`config.mk`:
```
export PLATFORM = asap7
export DESIGN_NAME = fifo_drain
export DESIGN_NICKNAME = d
export VERILOG_FILES = /design/src/rtl/fifo_drain.sv
export SDC_FILE = /design/constraint.sdc
export NUM_CORES = 1
export LEC_CHECK = 0
export BUFFER_PORTS_ARGS = -buffer_cell BUFx2_ASAP7_75t_R
export CAP_MARGIN = 20
export CELL_PAD_IN_SITES_DETAIL_PLACEMENT = 0
export CELL_PAD_IN_SITES_GLOBAL_PLACEMENT = 1
export CORE_AREA = 1 1 14.5 14.7
export CORNER = TC
export DETAILED_ROUTE_END_ITERATION = 8
export DIE_AREA = 0 0 15.5 15.7
export PLACE_DENSITY_LB_ADDON = 0.3
export SETUP_SLACK_MARGIN = 5.0
export SLEW_MARGIN = 20
export SYNTH_ARGS = -nofsm -noshare
export SYNTH_HDL_FRONTEND = slang
export SYNTH_SLANG_ARGS = --single-unit
```
`constraint.sdc`:
```
# times in ps, capacitances in fF
create_clock -name fifo_clk -period 820 [get_ports fifo_clk]
set_input_delay 41 -clock fifo_clk [delete_from_list [all_inputs] [get_ports fifo_clk]]
set_output_delay 41 -clock fifo_clk [all_outputs]
set_load 5 [all_outputs]
```
`src/rtl/fifo_drain.sv`:
```
// Round-robin drain of the block array's serial readout: polls empty flags, issues one fifo_req,
// deserialises the returning word and holds it on a valid/ready port. Optional FIFO_DRAIN_PARITY_EN.
module fifo_drain #(
   parameter int NCHAN     = 12,
   parameter int WORD_BITS = 32,
   parameter int REQ_LAT   = 2
) (
   input  logic                 fifo_clk,
   input  logic                 fifo_rst,
   input  logic                 enable,
   input  logic [NCHAN:1]       fifo_empty,
   output logic [NCHAN:1]       fifo_req,
   input  logic                 fifo_bit,
   output logic                 out_valid,
   input  logic                 out_ready,
   output logic [WORD_BITS-1:0] out_data,
   output logic [3:0]           out_chan,
   output logic                 busy
`ifdef FIFO_DRAIN_PARITY_EN
   ,
   output logic                 out_perr
`endif
);

`ifdef FIFO_DRAIN_PARITY_EN
   localparam int PAR_BITS = 1;
`else
   localparam int PAR_BITS = 0;
`endif
   localparam int NBITS  = WORD_BITS + PAR_BITS;
   localparam int BCNT_W = $clog2(NBITS + 1);
   localparam int WCNT_W = (REQ_LAT > 1) ? $clog2(REQ_LAT) : 1;
   localparam logic [3:0] CH_LAST = 4'(NCHAN);
   localparam logic [3:0] CH_ONE  = 4'd1;

   typedef enum logic [2:0] {
      S_SCAN  = 3'd0,
      S_REQ   = 3'd1,
      S_WAIT  = 3'd2,
      S_SHIFT = 3'd3,
      S_OUT   = 3'd4
   } state_t;

   state_t              state, state_nxt;
   logic [3:0]          ptr;
   logic [3:0]          chan;
   logic [WCNT_W-1:0]   wcnt;
   logic [BCNT_W-1:0]   bcnt;
   logic [NBITS-1:0]    shreg;

   logic                grant_found;
   logic [3:0]          grant_chan;
   logic                can_grant;
   int                  rr_sum;
   logic [3:0]          rr_idx;

`ifdef FIFO_DRAIN_PARITY_EN
   // Even parity over word plus parity bit: a nonzero XOR flags a corrupted transfer.
   function automatic logic parity_err(input logic [NBITS-1:0] v);
      return ^v;
   endfunction
`endif

   // Round-robin search starting at ptr, wrapping NCHAN back to 1.
   always_comb begin
      grant_found = 1'b0;
      grant_chan  = 4'd0;
      rr_sum      = 0;
      rr_idx      = 4'd0;
      for (int i = 0; i < NCHAN; i++) begin
         rr_sum = int'(ptr) + i;
         if (rr_sum > NCHAN) rr_sum = rr_sum - NCHAN;
         rr_idx = rr_sum[3:0];
         if (!grant_found && !fifo_empty[rr_idx]) begin
            grant_found = 1'b1;
            grant_chan  = rr_idx;
         end
      end
   end

   // A grant needs the output buffer free now or being emptied this cycle.
   assign can_grant = enable && (!out_valid || out_ready) && grant_found;

   always_comb begin
      state_nxt = state;
      case (state)
         S_SCAN:  if (can_grant) state_nxt = S_REQ;
         S_REQ:   state_nxt = (REQ_LAT == 1) ? S_SHIFT : S_WAIT;
         S_WAIT:  if (wcnt <= WCNT_W'(1)) state_nxt = S_SHIFT;
         S_SHIFT: if (bcnt == BCNT_W'(NBITS - 1)) state_nxt = S_OUT;
         S_OUT:   state_nxt = S_SCAN;
         default: state_nxt = S_SCAN;
      endcase
   end

   always_comb begin
      fifo_req = '0;
      if (state == S_REQ) fifo_req[chan] = 1'b1;
   end

   assign busy = (state != S_SCAN);

   always_ff @(posedge fifo_clk) begin
      if (fifo_rst) begin
         state     <= S_SCAN;
         ptr       <= CH_ONE;
         chan      <= 4'd0;
         wcnt      <= '0;
         bcnt      <= '0;
         shreg     <= '0;
         out_valid <= 1'b0;
         out_data  <= '0;
         out_chan  <= 4'd0;
`ifdef FIFO_DRAIN_PARITY_EN
         out_perr  <= 1'b0;
`endif
      end else begin
         state <= state_nxt;
         case (state)
            S_SCAN:  if (can_grant) chan <= grant_chan;
            S_REQ: begin
               wcnt <= WCNT_W'(REQ_LAT - 1);
               bcnt <= '0;
            end
            S_WAIT:  wcnt <= wcnt - WCNT_W'(1);
            S_SHIFT: begin
               shreg <= {shreg[NBITS-2:0], fifo_bit};
               bcnt  <= bcnt + BCNT_W'(1);
            end
            S_OUT:   ptr <= (chan == CH_LAST) ? CH_ONE : chan + CH_ONE;
            default: ;
         endcase

         // ---- output buffer stage ----
         if (state == S_OUT) begin
            out_valid <= 1'b1;
            out_data  <= shreg[NBITS-1:NBITS-WORD_BITS];
            out_chan  <= chan;
`ifdef FIFO_DRAIN_PARITY_EN
            out_perr  <= parity_err(shreg);
`endif
         end else if (out_valid && out_ready) begin
            out_valid <= 1'b0;
         end
      end
   end

endmodule

```
# --- Yosys cells after proc, flatten, opt, wreduce, memory -nomap -nowiden ---
# Cells that the tools add are included.
totals:
  input_bits: 17
  out_inout_bits: 50
  word_cells: 181
  reg_bits: 86
op_classes:
  eq_ne: 8
  mux: 70
  n_reduce_logical: 44
  n_lt_le_gt_ge: 26
  n_addsub: 25
ops:
  columns: ["operator", "n"]
  rows:
  - ["4-bit 2-to-1 mux", 25]
  - ["4-bit by 5-bit less-than comparator with 1-bit output, second input constant", 13]
  - ["5-bit by 4-bit > comparator with 1-bit output, second input constant", 11]
  - ["1-bit binary-select mux with 4-bit select", 12]
  - ["4-bit subtractor, second input constant", 12]
  - ["1-bit 2-to-1 mux", 27]
  - ["1-bit zero test", 22]
  - ["4-bit by 3-bit adder with 5-bit output, second input constant", 4]
  - ["4-bit by 4-bit adder with 5-bit output, second input constant", 4]
  - ["1-bit logical AND", 15]
  - ["12-bit 2-to-1 mux", 1]
  - ["3-bit case mux with 4 select lines", 1]
  - ["6-bit case mux with 2 select lines", 1]
  - ["4-bit by 2-bit adder with 5-bit output, second input constant", 2]
  - ["6-bit by 1-bit adder with 6-bit output, second input constant", 1]
  - ["3-bit by 2-bit equality test with 1-bit output, second input constant", 2]
  - ["6-bit by 5-bit equality test with 1-bit output, second input constant", 1]
  - ["3-bit 2-to-1 mux", 2]
  - ["4-bit by 1-bit adder with 5-bit output, second input constant", 1]
  - ["4-bit by 1-bit adder with 4-bit output, second input constant", 1]
  - ["1-bit demux with 4-bit select", 1]
  - ["4-bit equality test, second input constant", 1]
  - ["4-bit by 1-bit greater-or-equal comparator with 1-bit output, second input constant", 1]
  - ["4-bit > comparator, second input constant", 1]
  - ["other kinds (8)", 11]

# --- Logic depth before layout (Yosys ltp) ---
# Gate-level depths: netlist (run 1).
depth:
  depth_word: 41
  mapped_depth: 13

# --- Least setup slack after synthesis (run 1) ---
# Ideal clock, no wire load.
synth_timing:
  path_kind: "reg2reg"
  start: "register ptr[1]"
  end: "register chan[3]"
  setup_time_ps: 20.5
  required_time_ps: 799.5
  synth_period_minus_slack_ps: 471.9
  n_path_buf: 2
  stages_incl_launch_ff: 12
  arrival_time_ps: 451.4
  setup_slack_ps: 348.1
  cell_sequence: "DFFHQNx1 > BUFx6f > OR3x2 > OA211x2 > OA211x2 > OR4x1 > OR5x1 > BUFx6f > OR5x1 > AND5x1 > NAND2x1 > AND4x2"
synth_between:
  elab_chain_cells: 40
synth_lines:
  columns: ["element", "line_no", "rtl"]
  rows:
  - ["start, declared", "45", "logic [3:0] ptr;"]
  - ["start signal, assigned", "130", "S_OUT: ptr <= (chan == CH_LAST) ? CH_ONE : chan + CH_ONE;"]
  - ["4-bit by 1-bit adder with 5-bit output", "71", "rr_sum = int'(ptr) + i;"]
  - ["4-bit subtractor or 5-bit by 4-bit > comparator with 1-bit output (tied branches)", "72", "if (rr_sum > NCHAN) rr_sum = rr_sum - NCHAN;"]
  - ["4-bit 2-to-1 mux", "72", null]
  - ["1-bit binary-select mux with 4-bit select", "74", "if (!grant_found && !fifo_empty[rr_idx]) begin"]
  - ["1-bit 2-to-1 mux (implied by the code)", "74", null]
  - ["1-bit zero test", "74", null]
  - ["1-bit logical AND", "74", null]
  - ["1-bit 2-to-1 mux", "74", null]
  - ["(+24 left out)", null, null]
  - ["1-bit zero test", "74", null]
  - ["1-bit logical AND", "74", null]
  - ["1-bit 2-to-1 mux", "74", null]
  - ["1-bit zero test", "74", null]
  - ["1-bit logical AND", "74", null]
  - ["1-bit 2-to-1 mux", "74", null]
  - ["1-bit logical AND", "82", "assign can_grant = enable && (!out_valid || out_ready) && grant_found;"]
  - ["2-bit AND reduction (no line)", null, null]
  - ["end signal, assigned", "120", "S_SCAN: if (can_grant) chan <= grant_chan;"]
  - ["end, declared", "46", "logic [3:0] chan;"]
# Parallel ways exist; a longest one is shown, timed or not. The select of a mux whose other input is x is not followed.
# A chain may end at the register's enable or synchronous reset.

# --- Worst setup path in the final report (run 1) ---
layout_timing:
  start: "register ptr[2]"
  end: "register chan[3]"
# The elaborated chain is that of the path after synthesis.

==> results.md, run 1 <==
- The cell type group with the largest total delay on the critical path is simple AND/OR/NAND/NOR gates.
- The power density over cell area is 3970 nW/um^2.
- The max-slew violation count is 0.
- The die height is about 16 um.
- The CTS tree is done.
- The core region is 182 sq um.
- The slowest cell on the critical path is DFFHQNx1_ASAP7_75t_R.
- The total power consumption of the routed design is 0.348 mW.
- Measured in cells, the most critical reg-to-reg path has a length of 10.
- Among all flip-flop cells after synthesis, the most frequent one is DFFHQNx1_ASAP7_75t_R.
- CTS placed an instance of BUFx4_ASAP7_75t_R at the clock tree root.
- Internal power comes to around 0.23 mW.
- The relative max-transition margin is between 20% and 30%.
- The post-synthesis average cell area is between 0.1 and 0.15 sq um.
- The I/O pin count is 67.
- Of all nets on the critical path, the largest fanout is 23.
- Summing the areas of all compound-gate instances in the mapped netlist gives 29.2% of the synthesized area.
- The dominant combinational cell family by area after synthesis is compound AO/OA/AOI/OAI gates.
- The total setup violations reported at the end of the flow is 0.
- The routed design uses 759 um of M3 wire.
- The placed instances occupy a cell area of 84.1 sq um.
- The level count of the clock H-tree is 3.
- The post-route netlist has 36.1% of its cells at a drive strength greater than 1.
- Detailed routing inserted a total of 6090 vias.
- The placed cell count is 801.
- At the end of the flow, the number of nets in the layout was 732.
- The worst register-to-register path ends at chan[3].
- The peak supply drop is 0.00136 V.
- The die area is 243 sq um.
- The residual overflow from global routing is 0.
- The number of maximum-capacitance violations is 0.
- The post-route antenna net violation count is 0.
- Synthesis handed over a netlist of between 600 and 700 instances.
- For this run, the number of Yosys warnings is 1.
- For the pin with the worst max-slew slack, the measured transition is around 230 ps.
- Counting every net in the synthesized netlist gives 695.
- The type of the most critical hold path is input pin to flop.
- The clock latency on the worst-skew pair is 66 ps.
- The count of input and output buffers is between 60 and 70.
- The detailed-routing wirelength on M2 is 664 um.
- The fraction of the cycle the final worst path needs is between 70% and 80%.
- Along the worst hold path, the cell count comes to 2.
- 0 antenna diodes ended up in the layout.
- At the worst endpoint, the arrival time is 694 ps.
- The run finished with clean final reports.
- The analysis attributes to net switching a power of 0.122 mW.
- The number of different library cells in the post-synthesis netlist is 39.
- Clock-pin slew was measured on the worst setup and hold paths at 30 ps.
- The number of sinks handled by clock tree synthesis is 86.
- Row generation in the floorplan step produced 50 rows.
- In this run, the number of DRC markers left after iteration 0 of detailed routing was 193.
- The synthesized design contains 86 register bits.
- The overall global routing resource usage is around 8%.
- In this run the most critical hold path is launched from fifo_bit.
- The first detailed-routing pass took 4 iterations.
- The timing-limited maximum frequency is 1560 MHz.
- The leakage power is 85.7 nW.
- The final layout contains routed wiring with a total length of 1620 um.
- The area growth from synthesis to layout is 9.94%.
- Across all register-to-register paths, the minimum setup slack is 179 ps.
- STA classifies the critical path endpoint as a flop.
- The number of design rule violations left after detail routing is 0.
- The die boundary width is 15.5 um.
- The path with the worst hold slack has its endpoint at shreg[0].
- Summing the areas of all and, or, nand and nor instances in the mapped netlist gives 28.2% of the synthesized area.
- Of the total power, combinational logic draws 28.9%.
- The critical path is of the flop to flop type.
- The reg-to-reg critical path startpoint is ptr[2].
- After detailed routing, the number of vias per cell comes to 7.43.
- Summing the areas of all fa, ha and maj instances in the mapped netlist gives 0.165% of the synthesized area.
- The final weighted congestion in routability-driven placement is 0.610.
- The synthesized netlist occupies a cell area of 79.8 sq um.
- The wire length of the first global-routing pass is between 2000 and 3000 um.
- The startpoint type of the worst setup path is a flop.
- The fraction of synthesized cell area in xor and xnor cells is 1.21%.
- After layout, the minimum clock period comes to 641 ps.
- The final cell area excluding filler cells is 87.7 sq um.
- After routing, the total negative slack on setup checks comes to 0 ps.
- Sequential elements use 31.4% of the synthesized area.
- STA puts the critical path data required time at 873 ps.
- Summed over all nets, wire length on M4 after detailed routing comes to 148 um.
- The HPWL after detailed placement is 1180 um.
- The number of buffers inserted during clock tree synthesis is 9.
- The share of total power dissipated in the clock network is a little over a quarter.
- In the synthesized netlist the async set-or-reset flop fraction comes to 0%.
- Entering global routing, the biggest net connects 77 pins.
- The final-layout fill cell count is a little under 1000.
- Clock skew on the completed layout was measured at ~5.5 ps.
- Setup repair after global routing left no endpoint under its margin.
- The average detailed-routed wire length per instance is roughly 2.0 um.
- The finished layout holds 820 standard cells, fillers aside.
- The switching share of power is 34.9%.
- The maximum buffer depth of the clock tree is 2.
- The count of final hold-check violations came to 0.
- The sequential group share of total power is 44.8%.
- The number of global-route vias before repair is roughly 5500.
- The starting density of the core is 43.9%.
- The number of buffers and inverters on the critical path is 1.
- The biggest cell delay along the critical path is 125 ps.
- The critical path goes through INVx1 > AO21x1 > OA211x2 > OA211x2 > OR4x1 > OR5x1 > OR3x1 > OAI21x1 > OR3x1 > AND4x2.
[repair_timing]
item | CTS | global route
gates resized for setup | 0 | 0
hold endpoints to repair | 1 | 0
setup buffers | 0 | 0
hold buffers | 1 | 0
[how the worst max path moves through the flow]
stage | to | slack, ps | from | depth (start not counted)
after global routing | chan[3] | 159 | ptr[2] | 10
final | chan[3] | 179 | ptr[2] | 10
after floorplan | chan[3] | 348 | ptr[1] | 11
after detailed placement | chan[3] | 185 | ptr[2] | 10
after CTS | chan[3] | 185 | ptr[2] | 10
after global placement | chan[3] | 194 | ptr[2] | 10
[sequential cells by signal, summed over array words and instances (netlist names)]
register   count
bcnt           6
ptr            4
out_valid      1
state          3
out_chan       4
shreg         32
out_data      32
chan           4
[power by group through the flow]
stage / Sequential [mW] / Combinational [mW] / Clock, mW
floorplan: 0.156 / 0.0938 / 0
global placement: 0.162 / 0.0991 / 0
detailed placement: 0.162 / 0.0996 / 0
CTS: 0.156 / 0.100 / 0.0931
global route: 0.157 / 0.105 / 0.0972
finish: 0.156 / 0.101 / 0.0915
[synth_stat cells (2+ instances only)]
cell type,n,area [sq um]
AO221x1_ASAP7_75t_R,7,1.02
AND5x1_ASAP7_75t_R,2,0.233
AND2x2_ASAP7_75t_R,25,2.19
OAI22x1_ASAP7_75t_R,4,0.583
OR5x1_ASAP7_75t_R,7,0.816
AND4x1_ASAP7_75t_R,7,0.714
AO21x1_ASAP7_75t_R,41,3.59
OA21x2_ASAP7_75t_R,17,1.74
NOR3x1_ASAP7_75t_R,2,0.321
AOI211x1_ASAP7_75t_R,4,0.700
OR2x2_ASAP7_75t_R,10,0.875
NAND3x1_ASAP7_75t_R,2,0.321
OA211x2_ASAP7_75t_R,97,11.3
BUFx3_ASAP7_75t_R,2,0.175
OA31x2_ASAP7_75t_R,4,0.875
XNOR2x2_ASAP7_75t_R,5,0.802
OR3x2_ASAP7_75t_R,2,0.204
AOI21x1_ASAP7_75t_R,13,1.52
OAI21x1_ASAP7_75t_R,7,0.816
DFFHQNx1_ASAP7_75t_R,86,25.1
BUFx6f_ASAP7_75t_R,2,0.292
NAND2x1_ASAP7_75t_R,100,8.75
AND3x1_ASAP7_75t_R,20,1.75
INVx1_ASAP7_75t_R,88,3.85
NOR2x1_ASAP7_75t_R,21,1.84
AO32x1_ASAP7_75t_R,5,0.583
BUFx2_ASAP7_75t_R,43,3.13
OR4x1_ASAP7_75t_R,10,1.02
OR3x1_ASAP7_75t_R,35,3.06
[cells in the final DEF (no fill, tap or decap), types with 6 or more instances in the layout]
cell,count
AO21x1_ASAP7_75t_R,41
DFFHQNx1_ASAP7_75t_R,85
BUFx4_ASAP7_75t_R,9
AND2x2_ASAP7_75t_R,25
AO221x1_ASAP7_75t_R,7
OR3x1_ASAP7_75t_R,35
OA211x2_ASAP7_75t_R,97
NOR2x1_ASAP7_75t_R,21
AND3x1_ASAP7_75t_R,20
INVx1_ASAP7_75t_R,87
OR4x1_ASAP7_75t_R,10
OR2x2_ASAP7_75t_R,10
BUFx2_ASAP7_75t_R,67
AND4x1_ASAP7_75t_R,7
BUFx3_ASAP7_75t_R,6
OA21x2_ASAP7_75t_R,17
OR5x1_ASAP7_75t_R,7
NAND2x1_ASAP7_75t_R,100
OAI21x1_ASAP7_75t_R,7
AOI21x1_ASAP7_75t_R,13
[metal layers]
| metal | GRT usage [%] | part of all wire, % | up-vias |
|---|---|---|---|
| M7 | 0 | 0 | - |
| M3 | 15.7 | 47 | 378 |
| M2 | 19.2 | 41 | 3227 |
| M6 | 0 | 0 | 0 |
| M5 | 2.21 | 2.8 | 0 |
| M1 | - | - | 2437 |
| M4 | 1.75 | 9.1 | 48 |
[layout make-up]
cell class,count,area [sq um],area share [%]
Tap cell,100,2.92,3.33
Timing Repair Buffer,75,6.05,6.90
Clock inverter,6,1.56,1.78
Multi-Input combinational cell,455,46.8,53.4
Inverter,88,3.86,4.41
Sequential cell,86,25.1,28.6
Clock buffer,10,1.36,1.55
[logic make-up (layout without fill, tap and decap cells)]
kind of cell               Yosys count  after routing
xor gates and xnor gates             6              6
DFF                                 86             86
AOI/OAI and AO/OA                  202            202
adders and majority gates            1              1
and+or+nand+nor                    246            246
buffers and inverters              137            179
[through the flow]
step | hold WS (ps) | worst slack [ps] | utilization (%)
floorplan | 57.4 | 348 | -
global placement | 69.2 | 194 | 46.3
detailed placement | 69.7 | 185 | 46.3
CTS | 2.65 | 185 | 48.0
global route | 0.268 | 159 | 48.3
finish | 4.81 | 179 | 48.3
(Power assumes the default switching activity.)
==> run 2: changes to the inputs <==
--- a/config.mk
+++ b/config.mk
@@ -5,14 +5,15 @@
 export SDC_FILE = /design/constraint.sdc
 export NUM_CORES = 1
 export LEC_CHECK = 0
+export ABC_AREA = 1
 export BUFFER_PORTS_ARGS = -buffer_cell BUFx2_ASAP7_75t_R
 export CAP_MARGIN = 20
 export CELL_PAD_IN_SITES_DETAIL_PLACEMENT = 0
 export CELL_PAD_IN_SITES_GLOBAL_PLACEMENT = 1
-export CORE_AREA = 1 1 14.5 14.7
+export CORE_AREA = 1 1 15.3 15.5
 export CORNER = TC
 export DETAILED_ROUTE_END_ITERATION = 8
-export DIE_AREA = 0 0 15.5 15.7
+export DIE_AREA = 0 0 16.3 16.5
 export PLACE_DENSITY_LB_ADDON = 0.3
 export SETUP_SLACK_MARGIN = 5.0
 export SLEW_MARGIN = 20
==> constraint.sdc (replaced) <==
# times in ps, capacitances in fF
create_clock -name fifo_clk -period 540 [get_ports fifo_clk]
set_input_delay 27 -clock fifo_clk [delete_from_list [all_inputs] [get_ports fifo_clk]]
set_output_delay 27 -clock fifo_clk [all_outputs]
set_load 5 [all_outputs]
==> results.md, run 2 <==
- The flow ran to the end, and the final reports show no timing, DRC or antenna violations.
- The share of the yosys chip area belonging to registers is 30.0% (-1.5 points).
- The clock latency on the worst-skew pair is 64 ps (-2 ps).
- The post-synthesis average cell area came to 0.117 sq um (-0.62%).
- The buffer count from post-CTS setup fixing is 0 (unchanged).
- The starting density of the core is 41.0% (-2.9 points).
- The I/O pin count was 67 (unchanged).
- The worst setup path is launched from a flop.
- The timing-limited maximum frequency was 1980 MHz (+27%).
- The biggest cell delay along the critical path is 80 ps (-46 ps).
- The most numerous cell type found on the critical path is OAI21x1_ASAP7_75t_R.
- The number of design rule violations left after detail routing is 0 (unchanged).
- The post-route antenna net violation count is 0 (unchanged).
- The cell type group with the largest total delay on the critical path is simple AND/OR/NAND/NOR gates.
- The net count reported at finish is 788 (+7.7%).
- The final weighted congestion in routability-driven placement was 0.595 (-2.4%).
- The transition at the pin with the smallest max-transition slack is 182 ps (-50.6 ps).
- The worst-path maximum fanout was 16 (-30%).
- The relative max-transition margin is 43.1% (+16 points).
- The biggest area consumer among synthesized cells is DFFHQNx1_ASAP7_75t_R.
- Setup repair after global routing left no endpoint under its margin.
- The Yosys warning count is 1 (unchanged).
- The number of iterations in the first detailed-routing pass was 3 (-1).
- The count of input and output buffers is 66 (unchanged).
- The die boundary width is 16.3 um (+5.2%).
- The largest registers in the layout are out_data: 32 flops, shreg: 32 flops, bcnt: 6 flops.
- The average detailed-routed wire length per instance is 1.93 um (-2.3%).
- The cell area after technology mapping was 83.7 sq um (+5.0%).
- The number of global-route vias before repair is 5802 (+5.9%).
- The required time of the critical path was 590 ps (-282 ps).
- The number of different library cells in the post-synthesis netlist is 38 (-2.6%).
- The number of nets in the synthesized netlist came to 733 (+5.5%).
- The power density over cell area is 4810 nW/um^2 (+21%).
- CTS placed an instance of BUFx4_ASAP7_75t_R at the clock tree root.
- The number of rows created at floorplan is 53 (+6.0%).
- The slowest stage of the critical path belongs to the cell DFFHQNx1_ASAP7_75t_R.
- The library cell used most frequently in the layout, excluding fill and tap cells, is INVx1_ASAP7_75t_R.
- Walking the worst path, the cells encountered are BUFx6f > XOR2x2 > OAI21x1 > NAND2x1 > AOI21x1 > NAND2x2 > NAND2x2 > NAND3x2 > NOR3x2 > NAND3x2 > NOR3x2 > NAND2x1 > OAI21x1 > NOR2x2 > OAI21x1 > AOI21x1.
- The peak supply drop is 0.00151 V (+11%).
- The count of final hold-check violations is 0 (unchanged).
- The number of buffers inserted during clock tree synthesis is 9 (unchanged).
- The level count of the clock H-tree is 3 (unchanged).
- The overall global routing resource usage is 7.89% (-0.11 points).
- The total wirelength of the detailed-routed design came to 1700 um (+5.1%).
- The share of the synthesized area in the top cell type is 30.0% (-1.5 points).
- The maximum buffer depth of the clock tree came to 2 (unchanged).
- Leaving out fill and tap cells, the most frequent cells in the layout are 113 x INVx1_ASAP7_75t_R, 86 x OA21x2_ASAP7_75t_R, 86 x DFFHQNx1_ASAP7_75t_R.
- The via count normalized by instance count is 6.79 (-8.6%).
- The residual overflow from global routing was 0 (unchanged).
- The die height was 16.5 um (+5.1%).
- The number of antenna cells inserted is 0 (unchanged).
- The synthesized instance count was 716 (+5.6%).
- The wire length on M3 is 893 um (+18%).
- The worst hold margin is 6.64 ps (+1.83 ps).
- The number of maximum-capacitance violations came to 0 (unchanged).
- Yosys instantiated no cell more often than INVx1_ASAP7_75t_R.
- The flop-to-flop setup slack is 34 ps (-145 ps).
- The arrival time at the worst endpoint came to 556 ps (-138 ps).
- The total setup violations reported at the end of the flow is 0 (unchanged).
- Ranked by total cell area, the synthesized netlist is headed by DFFHQNx1_ASAP7_75t_R 30%, OA21x2_ASAP7_75t_R 10%, AOI21x1_ASAP7_75t_R 8.2%, AO21x1_ASAP7_75t_R 6.5%, INVx1_ASAP7_75t_R 6.0%.
- Among all flip-flop cells after synthesis, the most frequent one is DFFHQNx1_ASAP7_75t_R.
- The die area is 269 sq um (+11%).
- The max-slew violation count came to 0 (unchanged).
- The final core area utilization is 44.7% (-3.6 points).
- The type of the most critical hold path is input pin to flop.
- The setup TNS is 0 ps (unchanged).
- The initial DRC count is 94 (-51%).
- The buffer and inverter count on the worst path is 1 (unchanged).
- The category of the critical setup timing path is flop to flop.
- The worst setup skew after layout is 3.94 ps (-1.60 ps).
- The total vias in the final route is 5985 (-1.7%).
- The routed wire length on M4 was 95 um (-36%).
- The growth of design area from synthesis to finish is 9.06%.
- The proportion of synthesized flip-flops having asynchronous set or reset is 0% (unchanged).
- The final critical path time including I/O delays and setup is 506 ps (-135 ps).
- The detailed-routing wirelength on M2 was 657 um (-1.1%).
- The fraction of the cycle the final worst path needs was 93.7% (+16 points).
- By count the netlist is led by 114 x INVx1_ASAP7_75t_R, 86 x DFFHQNx1_ASAP7_75t_R, 86 x OA21x2_ASAP7_75t_R, 62 x AO21x1_ASAP7_75t_R, 59 x AOI21x1_ASAP7_75t_R.
- The wire length of the first global-routing pass was 2760 um (+5.8%).
- The clock-pin transition on the worst setup and hold timing paths was 26 ps (-4 ps).
- The number of sinks handled by clock tree synthesis is 86 (unchanged).
- TritonCTS built the clock tree.
- The leakage power is 89.1 nW (+3.9%).
- The layout cell share with drive strength beyond 1 is 32.7% (-3.4 points).
- The HPWL after detailed placement was 1300 um (+9.9%).
- The maximum number of pins on one net before global-route repair came to 41 (-47%).
- The worst setup path is captured at a flop.
- The total core area is 204 sq um (+12%).
- The register bit total from synthesis is 86 (unchanged).
## run 2: cell count changes after synthesis, moves of 10 or more
cell	change
OR3x1_ASAP7_75t_R	-31
OA211x2_ASAP7_75t_R	-91
AOI21x1_ASAP7_75t_R	+46
NAND2x1_ASAP7_75t_R	-45
OAI21x1_ASAP7_75t_R	+32
OA21x2_ASAP7_75t_R	+69
INVx1_ASAP7_75t_R	+26
AO21x1_ASAP7_75t_R	+21
BUFx2_ASAP7_75t_R	-18
OR4x1_ASAP7_75t_R	-10
NOR2x1_ASAP7_75t_R	+36
AND2x2_ASAP7_75t_R	+14
## run 2: timing repair
action                                 in CTS  in global routing
endpoints found under the hold margin       2                  0
hold buffers                                2                  0
resized for setup                           0                  0
## run 2: cell type report
cell class / instances / area, sq um
fill: 1072 / 113
multi-input combinational: 476 / 49.7
sequential: 86 / 25.1
timing repair buffer: 78 / 5.95
inverter: 120 / 5.47
tap: 106 / 3.09
clock buffer: 13 / 1.75
clock inverter: 3 / 0.262
## run 2: kinds of logic (layout without fill, tap and decap cells)
kind of cell	after synthesis	count (layout)	share of synthesized area (%)
XOR/XNOR	9	9	1.74
flip-flops	86	86	30.0
buffers and inverters	154	214	10.7
AND/OR/NAND/NOR	207	207	24.8
AO/OA/AOI/OAI	260	260	32.9
## run 2: worst paths after layout
path	to	startpoint	depth (start not counted)
setup / recovery	chan[2]	ptr[1]	16
hold / removal	out_valid	out_ready	4
setup reg to reg	chan[2]	ptr[1]	16
hold reg to reg	out_data[12]	out_data[12]	1
## run 2: tightest hold or removal path, cell delays in order
cell	delay [ps]
BUFx2_ASAP7_75t_R	13
BUFx2_ASAP7_75t_R	17
NOR2x1_ASAP7_75t_R	8
OA21x2_ASAP7_75t_R	22
## run 2: stage by stage
stage          area (sq um)  setup slack (ps)  cells  power (mW)
3_3_place_gp           89.1              44.1    864       0.317
5_1_grt                91.3              14.8    882       0.451
3_5_place_dp           89.1              35.3    864       0.318
6_report               91.3              34.0    882       0.439
2_1_floorplan          83.7              99.7    716       0.304
4_1_cts                91.3              34.2    882       0.441
## run 2: metal layers
metal  part of all wire, %  GRT usage, %  up-vias
M6                       0             0        0
M2                      39          16.8     3232
M4                     5.6          1.60       61
M7                       0             0        -
M1                       -             -     2431
M3                      52          17.4      261
M5                     3.3          2.25        0
## run 2: power by group
group	internal (mW)	total [mW]	switching, mW	leakage [nW]
Clock	0.0641	0.129	0.0652	2.61
Combinational	0.0381	0.0996	0.0614	67.5
Sequential	0.203	0.210	0.00705	18.9
Total	0.306	0.439	0.134	89.1
==> run 3: changes to the inputs <==
--- a/config.mk
+++ b/config.mk
@@ -10,10 +10,10 @@
 export CAP_MARGIN = 20
 export CELL_PAD_IN_SITES_DETAIL_PLACEMENT = 0
 export CELL_PAD_IN_SITES_GLOBAL_PLACEMENT = 1
-export CORE_AREA = 1 1 15.3 15.5
+export CORE_AREA = 1 1 11.8 20
 export CORNER = TC
 export DETAILED_ROUTE_END_ITERATION = 8
-export DIE_AREA = 0 0 16.3 16.5
+export DIE_AREA = 0 0 12.8 21
 export PLACE_DENSITY_LB_ADDON = 0.3
 export SETUP_SLACK_MARGIN = 5.0
 export SLEW_MARGIN = 20
==> results.md, run 3 (same netlist as run 2, synthesis figures left out) <==
- The final critical path time including I/O delays and setup was 506 ps (+0.196 ps).
- The type of the most critical hold path is input pin to flop.
- The category of the critical setup timing path is flop to flop.
- STA classifies the critical path endpoint as a flop.
- The initial DRC count is 122 (+30%).
- The arrival time at the worst endpoint is 557 ps (about the same).
- The total core area came to 203 sq um (-0.44%).
- The worst-path maximum fanout is 7 (-9).
- The top routing layer in use is M5.
- The net count reported at finish is 787 (-0.13%).
- The peak supply drop is 0.00219 V (+45%).
- The number of antenna cells inserted came to 0 (unchanged).
- The setup TNS is 0 ps (unchanged).
- The max-slew violation count is 0 (unchanged).
- The growth of design area from synthesis to finish is 10.9%.
- The number of rows created at floorplan is 70 (+32%).
- The HPWL after detailed placement is 1460 um (+13%).
- The clock-pin transition on the worst setup and hold timing paths is 28 ps (+2 ps).
- The routed wire length on M4 is 79 um (-17%).
- The fraction of the cycle the final worst path needs is 93.7% (about the same).
- The largest registers in the layout are out_data: 32 flops, shreg: 32 flops, bcnt: 6 flops.
- The starting density of the core is 41.2% (+0.18 points).
- Setup repair after global routing left no endpoint under its margin.
- The final-layout fill cell count is 1112 (+3.7%).
- The total vias in the final route is 5910 (-1.3%).
- The total setup violations reported at the end of the flow is 0 (unchanged).
- The number of buffers inserted during clock tree synthesis is 9 (unchanged).
- The die area is 269 sq um (about the same).
- The area taken by flip-flops and latches is 25.1 sq um (unchanged).
- The worst setup path is launched from a flop.
- The number of iterations in the first detailed-routing pass is 3 (unchanged).
- The final weighted congestion in routability-driven placement is 0.536 (-9.8%).
- The total wirelength of the detailed-routed design is 1830 um (+7.6%).
- The placed cell count is 897 (+3.8%).
- The count of final hold-check violations was 0 (unchanged).
- The relative max-transition margin is 40.1% (-3.0 points).
- The run finished with clean final reports.
- The die boundary width is 12.8 um (-21%).
- The CTS tree is done.
- The required time of the critical path was 591 ps (about the same).
- The root cell of the clock tree is BUFx4_ASAP7_75t_R.
- The area of the multi-input gates is 49.7 sq um (unchanged).
- The power density over cell area is 4920 nW/um^2 (+2.2%).
- The number of global-route vias before repair is 5702 (-1.7%).
- The wire length of the first global-routing pass was 2880 um (+4.4%).
- The number of maximum-capacitance violations was 0 (unchanged).
- The wire length on M3 is 1100 um (+23%).
- The die height was 21 um (+27%).
- The post-route antenna net violation count is 0 (unchanged).
- The average detailed-routed wire length per instance is 2.00 um (+3.7%).
- The library cells used most frequently in the layout, excluding fill and tap cells, are 113 x INVx1_ASAP7_75t_R, 86 x OA21x2_ASAP7_75t_R, 86 x DFFHQNx1_ASAP7_75t_R.
- The detailed-routing wirelength on M2 is 576 um (-12%).
- The residual overflow from global routing was 0 (unchanged).
- The worst setup skew after layout is 4.83 ps (+0.892 ps).
- The maximum buffer depth of the clock tree is 2 (unchanged).
- The via count normalized by instance count is 6.46 (-4.8%).
- The maximum number of pins on one net before global-route repair is 41 (unchanged).
- The level count of the clock H-tree came to 3 (unchanged).
- The clock latency on the worst-skew pair is 66 ps (+2 ps).
- The number of design rule violations left after detail routing is 0 (unchanged).
- The transition at the pin with the smallest max-transition slack is 192 ps (+9.63 ps).
- The number of non-filler instances in the completed layout came to 915 (+3.7%).
- The overall global routing resource usage came to 8.48% (+0.59 points).
- The count of input and output buffers came to 66 (unchanged).
- The layout cell share with drive strength beyond 1 is 32.6% (-0.087 points).
- The final core area utilization was 45.7% (+0.97 points).
- The I/O pin count is 67 (unchanged).
- The number of sinks handled by clock tree synthesis came to 86 (unchanged).
- The leakage power is 89.4 nW (+0.37%).
- The timing-limited maximum frequency was 1980 MHz (about the same).
- Leaving out fill and tap cells, the most frequent cell in the layout is INVx1_ASAP7_75t_R.
[run 3: cell types whose count changed in the layout (fill, tap and decap cells not counted)]
cell                      before  now
BUFx10_ASAP7_75t_R             1    0
BUFx2_ASAP7_75t_R             69   68
BUFx24_ASAP7_75t_R             1    2
BUFx4f_ASAP7_75t_R             1    2
BUFx6f_ASAP7_75t_R             2    1
CKINVDCx5p33_ASAP7_75t_R       0    2
INVx3_ASAP7_75t_R              3    2
INVx6_ASAP7_75t_R              1    0
[run 3: layout make-up]
type | instances | area share (%)
sequential | 86 | 27.0
clock inverter | 3 | 0.769
clock buffer | 13 | 2.18
inverter | 120 | 5.89
tap | 140 | 4.40
timing repair buffer | 77 | 6.25
multi-input combinational | 476 | 53.5
[run 3: per-layer routing]
layer	vias up	global-route usage [%]
M6	0	0
M5	0	2.75
M4	64	1.75
M2	3204	14.8
M7	-	0
M3	213	21.0
M1	2429	-
[run 3: power breakdown]
part           total [mW]  switching, mW  internal, mW  leakage, nW
combinational       0.100         0.0622        0.0378         67.3
sequential          0.210        0.00694         0.203         18.9
clock               0.146         0.0694        0.0770         3.14
[run 3: final timing paths]
kind,startpoint,end,slack [ps],cells past startpoint
setup / recovery,ptr[3],chan[2],34,17
hold / removal,out_ready,out_valid,7,4
setup reg to reg,ptr[3],chan[2],34,17
hold reg to reg,out_data[7],out_data[7],52,1
[run 3: what timing repair did]
item	in CTS	in global routing
endpoints found under the setup margin	0	0
setup buffers	0	0
hold buffers	2	0
gates resized for setup	0	0
endpoints found under the hold margin	2	0
[run 3: metrics by stage]
| stage | worst slack [ps] | hold slack (ps) | area (sq um) | power, mW |
|---|---|---|---|---|
| CTS | 33.1 | 5.15 | 92.9 | 0.458 |
| finish | 33.8 | 7.14 | 92.9 | 0.457 |
| floorplan | 99.7 | 43.4 | 83.7 | 0.304 |
| global placement | 46.0 | 52.6 | 90.0 | 0.318 |
| global route | 11.9 | 2.08 | 92.9 | 0.469 |
| detailed placement | 38.5 | 53.0 | 90.0 | 0.318 |
[run 3: worst max-delay path, stage by stage, from the launching register on]
cell and delay (ps):
DFFHQNx1_ASAP7_75t_R 92, NAND2x2_ASAP7_75t_R 49, INVx3_ASAP7_75t_R 22, NAND2x1_ASAP7_75t_R 20
NAND2x1_ASAP7_75t_R 23, INVx1_ASAP7_75t_R 18, OAI21x1_ASAP7_75t_R 18, NAND2x1_ASAP7_75t_R 21
NAND2x1_ASAP7_75t_R 22, NOR3x1_ASAP7_75t_R 25, NAND3x1_ASAP7_75t_R 24, NOR3x1_ASAP7_75t_R 29
NAND2x1_ASAP7_75t_R 20, NOR2x1_ASAP7_75t_R 29, NAND2x1_ASAP7_75t_R 19, NAND2x1_ASAP7_75t_R 21
NOR3x1_ASAP7_75t_R 17, AOI21x1_ASAP7_75t_R 14
